[src/rtl/word_buf_16.sv]
// First-word-fall-through buffer of DEPTH 16-bit words with a sticky drop flag.
// Optional occupancy output `level` is enabled by defining WORD_BUF_LEVEL_EN.
module word_buf_16 #(
  parameter int DEPTH = 4
) (
  input  logic                    clk,
  input  logic                    rst,
  input  logic                    valid_in,
  input  logic [15:0]             data_in,
  input  logic                    ready_in,
  output logic                    valid_out,
  output logic [15:0]             data_out,
  output logic                    overflow,
  output logic                    full
`ifdef WORD_BUF_LEVEL_EN
  ,
  output logic [$clog2(DEPTH):0]  level
`endif
);

  localparam int PW = $clog2(DEPTH);
  localparam int CW = PW + 1;

  logic [15:0]   mem [DEPTH];
  logic [PW-1:0] wr_ptr;
  logic [PW-1:0] rd_ptr;
  logic [CW-1:0] count;
  logic          push;
  logic          pop;

  assign valid_out = (count != '0);
  assign full      = (count == CW'(DEPTH));
  assign pop       = valid_out & ready_in;
  assign push      = valid_in & (~full | pop);

  // Gated so the head reads zero while empty, including straight out of reset.
  assign data_out  = valid_out ? mem[rd_ptr] : 16'h0000;

`ifdef WORD_BUF_LEVEL_EN
  assign level = count;
`endif

  always_ff @(posedge clk) begin
    if (!rst && push) begin
      mem[wr_ptr] <= data_in;
    end
  end

  always_ff @(posedge clk) begin
    if (rst) begin
      wr_ptr   <= '0;
      rd_ptr   <= '0;
      count    <= '0;
      overflow <= 1'b0;
    end else begin
      if (push) begin
        wr_ptr <= wr_ptr + 1'b1;
      end
      if (pop) begin
        rd_ptr <= rd_ptr + 1'b1;
      end
      // Push and pop together leave occupancy unchanged, even when full.
      case ({push, pop})
        2'b10:   count <= count + 1'b1;
        2'b01:   count <= count - 1'b1;
        default: count <= count;
      endcase
      if (valid_in && !push) begin
        overflow <= 1'b1;
      end
    end
  end

endmodule

[config.mk]
export PLATFORM = ihp-sg13g2
export DESIGN_NAME = word_buf_16
export DESIGN_NICKNAME = d
export VERILOG_FILES = /design/src/rtl/word_buf_16.sv
export SDC_FILE = /design/constraint.sdc
export NUM_CORES = 1
export LEC_CHECK = 0
export ABC_AREA = 0
export BUFFER_PORTS_ARGS = -buffer_cell sg13g2_buf_4
export CORE_UTILIZATION = 45
export DETAILED_ROUTE_END_ITERATION = 6
export HOLD_SLACK_MARGIN = 0.15
export PLACE_DENSITY = 0.68
export SETUP_SLACK_MARGIN = 0.3
export SLEW_MARGIN = 30
export SYNTH_ARGS = -nofsm -noshare
export SYNTH_HDL_FRONTEND = slang
export SYNTH_SLANG_ARGS = --single-unit
[constraint.sdc]
create_clock -name clk -period 1.3 [get_ports clk]
set_clock_uncertainty 0.15 [all_clocks]
set_input_delay 0.13 -clock clk [delete_from_list [all_inputs] [get_ports clk]]
set_output_delay 0.13 -clock clk [all_outputs]
set_load 0.05 [all_outputs]
==> results of run 1 <==
[metrics by stage]
stage	area, um2	setup WS [ps]	utilization (%)	hold slack [ps]
after floorplan	6970	-117	-	111
after global placement	7540	30.9	56.7	127
after detailed placement	7540	-9.92	56.7	135
after CTS	8700	-154	65.5	170
final	8880	-125	66.9	130
after global routing	8880	-192	66.9	161
[kinds of logic after synthesis]
logic type / count (synthesis)
and+or+nand+nor: 46
buffers and inverters: 17
xor gates and xnor gates: 4
muxes: 80
AOI/OAI and AO/OA: 9
other: 1
DFF: 74
[synth_stat cells, types with 2 or more instances]
library cell and count:
a21oi_1 5, and2_1 16, buf_1 5, buf_2 2
buf_4 3, buf_8 4, dfrbpq_1 74, inv_1 3
mux2_1 48, mux2_2 16, mux4_1 16, nand2_1 3
nand2b_1 3, nand3_1 3, nor2_1 9, nor2b_1 2
o21ai_1 3, or3_2 3, xor2_1 3
[worst min-delay path, stage by stage]
cell	delay, ps
buf_4	60
o21ai_1	50
buf_2	100
buf_8	80
buf_8	60
xnor2_1	60
nor2_1	40
[placed cells by master, fill, tap and decap left out, types with 2 or more instances in the layout]
cell	n
tiehi	74
buf_4	29
nor2_1	6
nand3_1	3
buf_1	22
buf_8	52
o21ai_1	3
or3_2	3
xor2_1	3
dfrbpq_2	4
and2_2	10
nor2b_2	2
nand2_2	2
a21oi_2	2
dfrbpq_1	70
nand2b_1	3
nor2_2	3
dlygate4sd3_1	20
a21oi_1	3
mux4_1	16
buf_2	3
mux2_2	16
inv_1	8
and2_1	6
mux2_1	48
[registers in the layout, summed over array words and instances, names as in the netlist, named ones only]
| register | count |
|---|---|
| rd_ptr | 2 |
| count | 3 |
| wr_ptr | 2 |
| overflow | 1 |
| mem | 64 |
[power groups by stage]
| stage | sequential, mW | clock [mW] | combinational (mW) |
|---|---|---|---|
| after floorplan | 3.97 | 0 | 0.718 |
| after global placement | 4.04 | 0 | 0.878 |
| after detailed placement | 4.06 | 0 | 0.893 |
| after CTS | 4.03 | 1.68 | 1.01 |
| after global routing | 4.07 | 1.79 | 1.12 |
| final | 4.02 | 1.64 | 1.04 |
[area by class of cell]
type	instances	area [um2]
Clock buffer	26	457
Clock inverter	6	32.7
Fill cell	563	4400
Inverter	3	18.1
Multi-Input combinational cell	139	2440
Sequential cell	74	3630
Tie cell	74	537
Timing Repair Buffer	102	1760
[routing by layer]
layer   up-vias  GRT usage, %
Metal5        -             0
Metal2      945          15.9
Metal4        0             0
Metal3       36          9.66
Metal1     1210             -
[repair_timing]
action	CTS	global route
setup endpoints to repair	88	92
hold buffers	21	1
endpoints found under the hold margin	74	4
gates resized for setup	34	20
pin swaps	10	9
setup buffers	13	5
[worst paths after layout]
path	startpoint	end	slack [ps]
max	count[0]	data_out[10]	-120
min	valid_in	wr_ptr[0]	130
max reg2reg	count[2]	mem[1][8]	-30
min reg2reg	mem[1][1]	mem[1][1]	170
==> reports/metrics.yaml, run 1 <==
outcome:
  outcome: "finished with violations"
  violations: "fanout limit, setup timing"
pwr:
  swShare_pct: 17.4
  leakage_nw: 364
  p_seq_share_pct: 60.0
  comb_power_share_pct: 15.5
  ir_drop_uv: 8200
  power.density_mw_per_mm2: 754
  internal-power_mw: 5.53
  p_sw_mw: 1.16
  clockPowerShare_pct: 24.5
  p_total_mw: 6.70
cells_and_area:
  syn_to_final_growth_pct: 42.6
  drive_gt1_share_pct: 30.9
  fin_cells: 424
  antenna_cells: 0
  layout.nets: 431
die:
  taps: 0
  die_w_um: 153
  ioPinCount: 39
  die_area_mm2: 0.0233
  initial_core_util_pct: 46.9
  die_y_um: 153
  num_rows: 30
  core_area_mm2: 0.0133
drt:
  dr_total_vias: 2191
  routed.top_layer: "Metal4"
  routedWlPerCell_um: 24.3
  postRouteAntennaNets: 0
  drt_wl_total_um: 10300
  dr.pass1.iters: 4
  routed_via_density: 5.17
  drc: 0
  wl_metal2_um: 5810
  dr_wl_metal4_um: 120
  drt_iter0_drc: 91
  route.metal3.wl_um: 4350
cts:
  clockBufferDepth: 2
  h-tree-depth: 4
  cts_tree: "built"
  ctsRootBufferMaster: "buf_4"
  clock_latency_ps: 330
  clock-sinks: 74
  cts_buffers: 17
  clk_pin_slew_ps: 30
worst_setup_path:
  reg2reg_depth: 8
  critPathTopFamily: "simple AND/OR/NAND/NOR gates"
  path_buf_inv: 3
  worstSetupPathType: "reg2out"
  cp_max_fo: 8
  crit_path_start_kind: "flop"
  path_depth: 5
  crit_path_frequent_cell: "buf_8"
  critical_path.slowest_cell: "or3_2"
  critical_path_required_ps: 1020
  arrival_ps: 1140
  end_kind: "output port"
  critical-path-max-stage-delay_ps: 250
  crit_chain: "buf_8 -> or3_2 -> buf_8 -> and2_2 -> buf_8"
placement:
  dpl.cell_count: 353
  place_congestion: 0.477
  place_hpwl_um: 7150
  io_buffer_count: 38
global_route:
  gr-total-overflow: 0
  grt_pass1_wl_um: 15900
  track_usage_pct: 6.20
  antenna_found_initial: 0
  grt_pass1_vias: 2438
  grt_max_degree: 17
synthesis:
  syn-mean-instance-area_um2: 27.0
  synth_cell_types: 29
  synth_compound_area_share_pct: 1.37
  yosys.area_share.simple_pct: 7.11
  ys_seq_elements: 74
  netlist_instances: 231
  seq_area_frac_synth_pct: 58.2
  synth_top_area_share_pct: 58.2
  yosysTopAreaCell: "dfrbpq_1"
  synth_mux_area_share_pct: 28.9
  ys.flop_type: "dfrbpq_1"
  yosysWarnings: 1
  synth_comb_area_leader: "multiplexers"
  synth_area_leaders: "dfrbpq_1 58%, mux2_1 14%, mux4_1 9.8%"
  netlist_area_mm2: 0.00623
  synth-xor-area-share_pct: 0.932
min_path:
  hold_depth: 7
  hold_class: "in2reg"
sta:
  fmax_mhz: 702
  slew_headroom_pct: 92.4
  fin_crit_ps: 1420
  rsz0062_at_grt: "true"
  post-route-period-util_pct: 110
  hold_viol_final: 0
  setup_viol: 38
  drv_fanout: 1
  finalSetupTns_ps: -2190
  drv_slew: 0
  setup_ws_ps: -125
  tightest_slew_ps: 191
run:
  maxCapViolCount: 0
Note: power is estimated with default switching activity, not from simulation.
==> inputs of run 2 (changes only) <==
- ABC_AREA: 0 -> 1
- GPL_TIMING_DRIVEN: not set -> 0
- PLACE_DENSITY: 0.68 -> 0.67
==> reports/metrics.yaml, run 2 <==
synthesis:
  syn-mean-instance-area_um2: 16.6  # -39%
  synth.top_cells.by_count: "82 x o21ai_1, 74 x dfrbpq_1, 45 x inv_1"
  yosys.area_share.simple_pct: 19.7  # +13 points
  ys_seq_elements: 74  # unchanged
  synth_top_area_share_pct: 52.6  # -5.7 points
  synth_cell_types: 19  # -34%
  synth_compound_area_share_pct: 15.4  # +14 points
  yosysTopAreaCell: "dfrbpq_1"
  netlist_instances: 416  # +80%
  yosysMostFrequentCell: "o21ai_1"
  synth_area_leaders: "dfrbpq_1 53%, o21ai_1 11%, buf_16 5.9%"
  synth-xor-area-share_pct: 0  # -0.93 points
  seq_area_frac_synth_pct: 52.6  # -5.7 points
  netlist_area_mm2: 0.00690  # +11%
  synth_mux_area_share_pct: 0  # -29 points
  synth_comb_area_leader: "simple AND/OR/NAND/NOR gates"
  yosysWarnings: 1  # unchanged
  ys.flop_type: "dfrbpq_1"
placement:
  place_congestion: 0.472  # -1.0%
  io_buffer_count: 37  # -2.6%
  post_dp_cell_area_mm2: 0.00839  # +11%
  place_hpwl_um: 10600  # +48%
sta:
  rsz0062_at_grt: "true"
  post-route-period-util_pct: 124  # +14 points
  slew_headroom_pct: 92.4  # about the same
  setup_ws_ps: -309  # -184 ps
  drv_fanout: 1  # unchanged
  fin_crit_ps: 1610  # +184 ps
  tightest_slew_ps: 190  # -0.387 ps
  finalSetupTns_ps: -17800  # -15620 ps
  drv_slew: 0  # unchanged
  fmax_mhz: 622  # -11%
  holdWs_ps: 151  # +21.8 ps
  setup_viol: 84  # +120%
  hold_viol_final: 0  # unchanged
worst_setup_path:
  crit_path_frequent_cell: "buf_1"
  critPathLaunch: "count[1]"
  arrival_ps: 1640  # +500 ps
  crit_path_start_kind: "flop"
  critical_path.slowest_cell: "dfrbpq_2"
  critical_path_required_ps: 1330  # +310 ps
  crit_chain: "nor2_2 -> buf_1 -> nand3_1 -> buf_1 -> buf_2 -> nand2_2 -> nor2_2 -> buf_1 -> nand3_1 -> buf_8 -> buf_16 -> buf_16 -> o21ai_1"
  cp_max_fo: 8  # unchanged
  worstSetupPathType: "reg2reg"
  critical-path-max-stage-delay_ps: 190  # -60 ps
  end_kind: "flop"
  rrSetupSlack_ps: -310  # -280 ps
  reg2reg_from: "count[1]"
  reg2reg_depth: 13  # +5
cells_and_area:
  regMostFlops: "mem"
  drive_gt1_share_pct: 31.2  # +0.30 points
  antenna_cells: 0  # unchanged
  layout_common_cells: "82 x o21ai_1, 77 x dlygate4sd3_1, 74 x tiehi"
  multi_input_area_mm2: 0.00266  # +8.9%
  nFillCells: 524  # -6.9%
  layout.nets: 725  # +68%
  largest_reg_flops: 64  # unchanged
  syn_to_final_growth_pct: 73.6
  final_cell_area_mm2: 0.0120  # +35%
  final_common_cell: "o21ai_1"
  seq_area_mm2: 0.00363  # about the same
  reg.largest.list: "mem (64), count (3)"
cts:
  clock_latency_ps: 330  # about the same
  clk_pin_slew_ps: 40  # about the same
  h-tree-depth: 4  # unchanged
  clockBufferDepth: 2  # unchanged
  cts_buffers: 17  # unchanged
  cts_tree: "built"
  ctsRootBufferMaster: "buf_4"
  clock-sinks: 74  # unchanged
global_route:
  grt_pass1_vias: 3863  # +58%
  grt_max_degree: 17  # unchanged
  gr-total-overflow: 0  # unchanged
  track_usage_pct: 9.89  # +3.7 points
  grt_pass1_wl_um: 27800  # +75%
  antenna_found_initial: 0  # unchanged
drt:
  dr_total_vias: 3921  # +79%
  routedWlPerCell_um: 27.4  # +13%
  drc: 0  # unchanged
  drt_iter0_drc: 297  # +230%
  dr.pass1.iters: 4  # unchanged
  drt_wl_total_um: 19600  # +91%
  postRouteAntennaNets: 0  # unchanged
  routed_via_density: 5.46  # +5.7%
min_path:
  hold_depth: 2  # -5
  hold_class: "reg2reg"
  hp-start: "mem[3][12]"
pwr:
  ir_drop_uv: 10300  # +25%
  p_total_mw: 9.11  # +36%
  leakage_nw: 332  # -8.7%
  power.density_mw_per_mm2: 761  # +0.91%
die:
  taps: 0  # unchanged
  ioPinCount: 39  # unchanged
  die_w_um: 159  # +4.0%
  core_area_mm2: 0.0149  # +12%
  num_rows: 32  # +6.7%
  initial_core_util_pct: 46.2  # -0.67 points
  die_area_mm2: 0.0252  # +8.2%
  die_y_um: 159  # +4.0%
outcome:
  violations: "fanout limit, setup timing"
  outcome: "finished with violations"
run:
  maxCapViolCount: 0  # unchanged
run 2: cell types whose count changed in the layout (fill, tap and decap cells not counted), sizes merged, moves of 29 or more:
cell	before	now
a21oi	5	35
buf	107	173
dlygate4sd3	20	77
inv	9	51
mux2	64	0
nand2	3	76
nand2b	3	32
o21ai	3	82
run 2: logic make-up (layout without fill, tap and decap cells):
logic type      after synthesis  in the layout
simple gates                152            152
compound gates              117            117
flops                        74             74
buf+inv                      72            301
other cells                   1             74
run 2: where the power goes:
part / internal, mW / switching, mW / total [mW]
clock network: 1.02 / 0.670 / 1.69
logic: 1.87 / 1.50 / 3.38
registers: 3.86 / 0.186 / 4.05
total: 6.75 / 2.36 / 9.11
run 2: per-layer routing:
layer	global-route usage [%]	wire, um	vias to the layer above
Metal3	14.2	7470	164
Metal4	0.695	1380	0
Metal1	-	-	1931
Metal2	26.3	10800	1826
Metal5	0	0	-
run 2: repair_timing:
action                                  4_1_cts  5_1_grt
setup buffers                                43       17
hold buffers                                 77        0
gates cloned                                  0        0
endpoints found under the setup margin       89       92
hold endpoints to repair                     74        0
pin swaps                                    32       19
resized for setup                           131       41
run 2: worst paths after layout:
path / endpoint
worst max-delay path: mem[2][2]
worst min-delay path: mem[3][12]
worst max register to register: mem[2][2]
worst min register to register: mem[3][12]
run 2: cell type report:
cell class                 count  share of cell area, %
multi-input combinational    269                   22.2
sequential                    74                   30.3
buffer                        27                   6.80
clock buffer                  26                   3.82
tie                           74                   4.48
clock inverter                 6                  0.273
timing repair buffer         197                   29.7
inverter                      45                   2.39
run 2: critical path: cells and delay by family, from the launching register on:
| kind | cells | cell delay, ps |
|---|---|---|
| DFF | 1 | 190 |
| buffers and inverters | 7 | 620 |
| AOI/OAI and AO/OA | 1 | 140 |
| and+or+nand+nor | 5 | 350 |
run 2: through the flow:
step / setup slack, ps / util, % / std cells
global route: -399 / 80.3 / 718
CTS: -271 / 77.1 / 701
finish: -309 / 80.3 / 718
global placement: 59.3 / 55.1 / 526
floorplan: 155 / - / 489
detailed placement: -288 / 56.2 / 549
==> inputs of run 3 (changes only) <==
==> constraint.sdc (replaced) <==
create_clock -name clk -period 1.3 [get_ports clk]
set_clock_uncertainty 0.15 [all_clocks]
set_input_delay 0 -clock clk [delete_from_list [all_inputs] [get_ports clk]]
set_output_delay 0 -clock clk [all_outputs]
set_load 0.05 [all_outputs]
==> reports/metrics.yaml, run 3 (synthesis results as in run 2) <==
min_path:
  hold_depth: 2  # unchanged
  hp-start: "mem[0][5]"
  hold_class: "reg2reg"
  hold_end: "mem[0][5]"
drt:
  dr_wl_metal4_um: 1530  # +10%
  drt_iter0_drc: 364  # +23%
  drc: 0  # unchanged
  dr_total_vias: 4025  # +2.7%
  route.metal3.wl_um: 7420  # -0.60%
  routedWlPerCell_um: 26.5  # -3.2%
  wl_metal2_um: 9890  # -8.3%
  drt_wl_total_um: 18900  # -3.7%
  routed_via_density: 5.64  # +3.2%
  postRouteAntennaNets: 0  # unchanged
  dr.pass1.iters: 5  # +1
worst_setup_path:
  rrSetupSlack_ps: -100  # +210 ps
  worstSetupPathType: "reg2out"
  r2r-end: "mem[1][8]"
  cp_max_fo: 8  # unchanged
  end_kind: "output port"
  arrival_ps: 1350  # -290 ps
  reg2reg_depth: 12  # -1
  crit_path_start_kind: "flop"
  critical_path_required_ps: 1150  # -180 ps
  reg2reg_from: "count[1]"
cts:
  cts_tree: "built"
  cts_buffers: 17  # unchanged
  clock-sinks: 74  # unchanged
  ctsRootBufferMaster: "buf_4"
  h-tree-depth: 4  # unchanged
  clk_pin_slew_ps: 40  # about the same
  clockBufferDepth: 2  # unchanged
  clock_latency_ps: 340  # about the same
die:
  taps: 0  # unchanged
  initial_core_util_pct: 46.2  # unchanged
  die_w_um: 159  # unchanged
  die_area_mm2: 0.0252  # unchanged
  num_rows: 32  # unchanged
  core_area_mm2: 0.0149  # unchanged
  die_y_um: 159  # unchanged
  ioPinCount: 39  # unchanged
cells_and_area:
  regMostFlops: "mem"
  reg.largest.list: "mem (64), count (3)"
  drive_gt1_share_pct: 30.4  # -0.81 points
  final_common_cell: "dlygate4sd3_1"
  antenna_cells: 0  # unchanged
  syn_to_final_growth_pct: 72.6
  layout.nets: 721  # -0.55%
  final_cell_area_mm2: 0.0119  # -0.62%
  largest_reg_flops: 64  # unchanged
  layout_common_cells: "83 x dlygate4sd3_1, 82 x o21ai_1, 74 x tiehi"
sta:
  rsz0062_at_grt: "true"
  hold_viol_final: 0  # unchanged
  drv_fanout: 1  # unchanged
  fin_crit_ps: 1500  # -104 ps
  post-route-period-util_pct: 116  # -8.0 points
  setup_viol: 70  # -17%
  fmax_mhz: 665  # +6.9%
  drv_slew: 0  # unchanged
  setup_ws_ps: -205  # +104 ps
  slew_headroom_pct: 92.0  # -0.39 points
  tightest_slew_ps: 200  # +9.85 ps
  holdWs_ps: 141  # -10.2 ps
placement:
  place_hpwl_um: 10700  # +1.6%
  io_buffer_count: 37  # unchanged
  post_dp_cell_area_mm2: 0.00826  # -1.6%
  place_congestion: 0.474  # +0.36%
outcome:
  outcome: "finished with violations"
  violations: "fanout limit, setup timing"
run:
  maxCapViolCount: 0  # unchanged
global_route:
  grt_max_degree: 17  # unchanged
  track_usage_pct: 9.72  # -0.18 points
  gr-total-overflow: 0  # unchanged
  antenna_found_initial: 0  # unchanged
  grt_pass1_vias: 3954  # +2.4%
  grt_pass1_wl_um: 27800  # about the same
pwr:
  ir_drop_uv: 10100  # -1.8%
  leakage_nw: 341  # +2.7%
  power.density_mw_per_mm2: 752  # -1.2%
-- run 3: stage by stage --
stage | total power [mW] | setup TNS, ps | worst slack [ps] | util, % | std cells
2_1_floorplan | 5.28 | 0 | 165 | - | 489
5_1_grt | 9.28 | -11530 | -259 | 79.8 | 714
4_1_cts | 8.59 | -1740 | -123 | 77.2 | 699
6_report | 8.95 | -3700 | -205 | 79.8 | 714
3_3_place_gp | 5.77 | 0 | 87.1 | 54.2 | 526
3_5_place_dp | 5.87 | -13010 | -267 | 55.4 | 549
-- run 3: final cells by class --
type / instances / area, um2
multi-input combinational: 269 / 2660
buffer: 27 / 804
fill: 499 / 3020
clock inverter: 6 / 32.7
sequential: 74 / 3630
inverter: 45 / 279
clock buffer: 26 / 457
timing repair buffer: 193 / 3500
tie: 74 / 537
-- run 3: critical path, stage by stage, from the launching register on --
cell,delay [ps]
dfrbpq_2,190
buf_8,80
inv_8,30
buf_1,120
buf_8,120
nand2b_1,70
nand3_1,150
a21oi_2,140
buf_8,110
-- run 3: worst max path at each step --
stage / cells after the start / from / end
after floorplan: 5 / count[2] / data_out[6]
after detailed placement: 10 / count[1] / mem[1][14]
after CTS: 10 / flop / data_out[4]
final: 8 / flop / data_out[0]
after global placement: 9 / count[1] / mem[1][12]
after global routing: 8 / flop / data_out[0]
-- run 3: power by group --
group,switching [mW],internal [mW]
sequential,0.192,3.86
combinational,1.44,1.73
clock,0.699,1.02
total,2.33,6.62
-- run 3: what timing repair did --
action                                 CTS  global route
hold buffers                            83             0
endpoints found under the hold margin   74             0
pin swaps                               33            17
setup endpoints to repair               88            92
setup buffers                           35            15
cloned                                   0             0
resized for setup                      141            40
-- run 3: metal layers --
layer	part of all wire [%]	GRT usage (%)	up-vias
Metal3	39	13.9	232
Metal5	0.35	0	-
Metal1	-	-	1934
Metal4	8.1	0.606	12
Metal2	52	25.9	1847
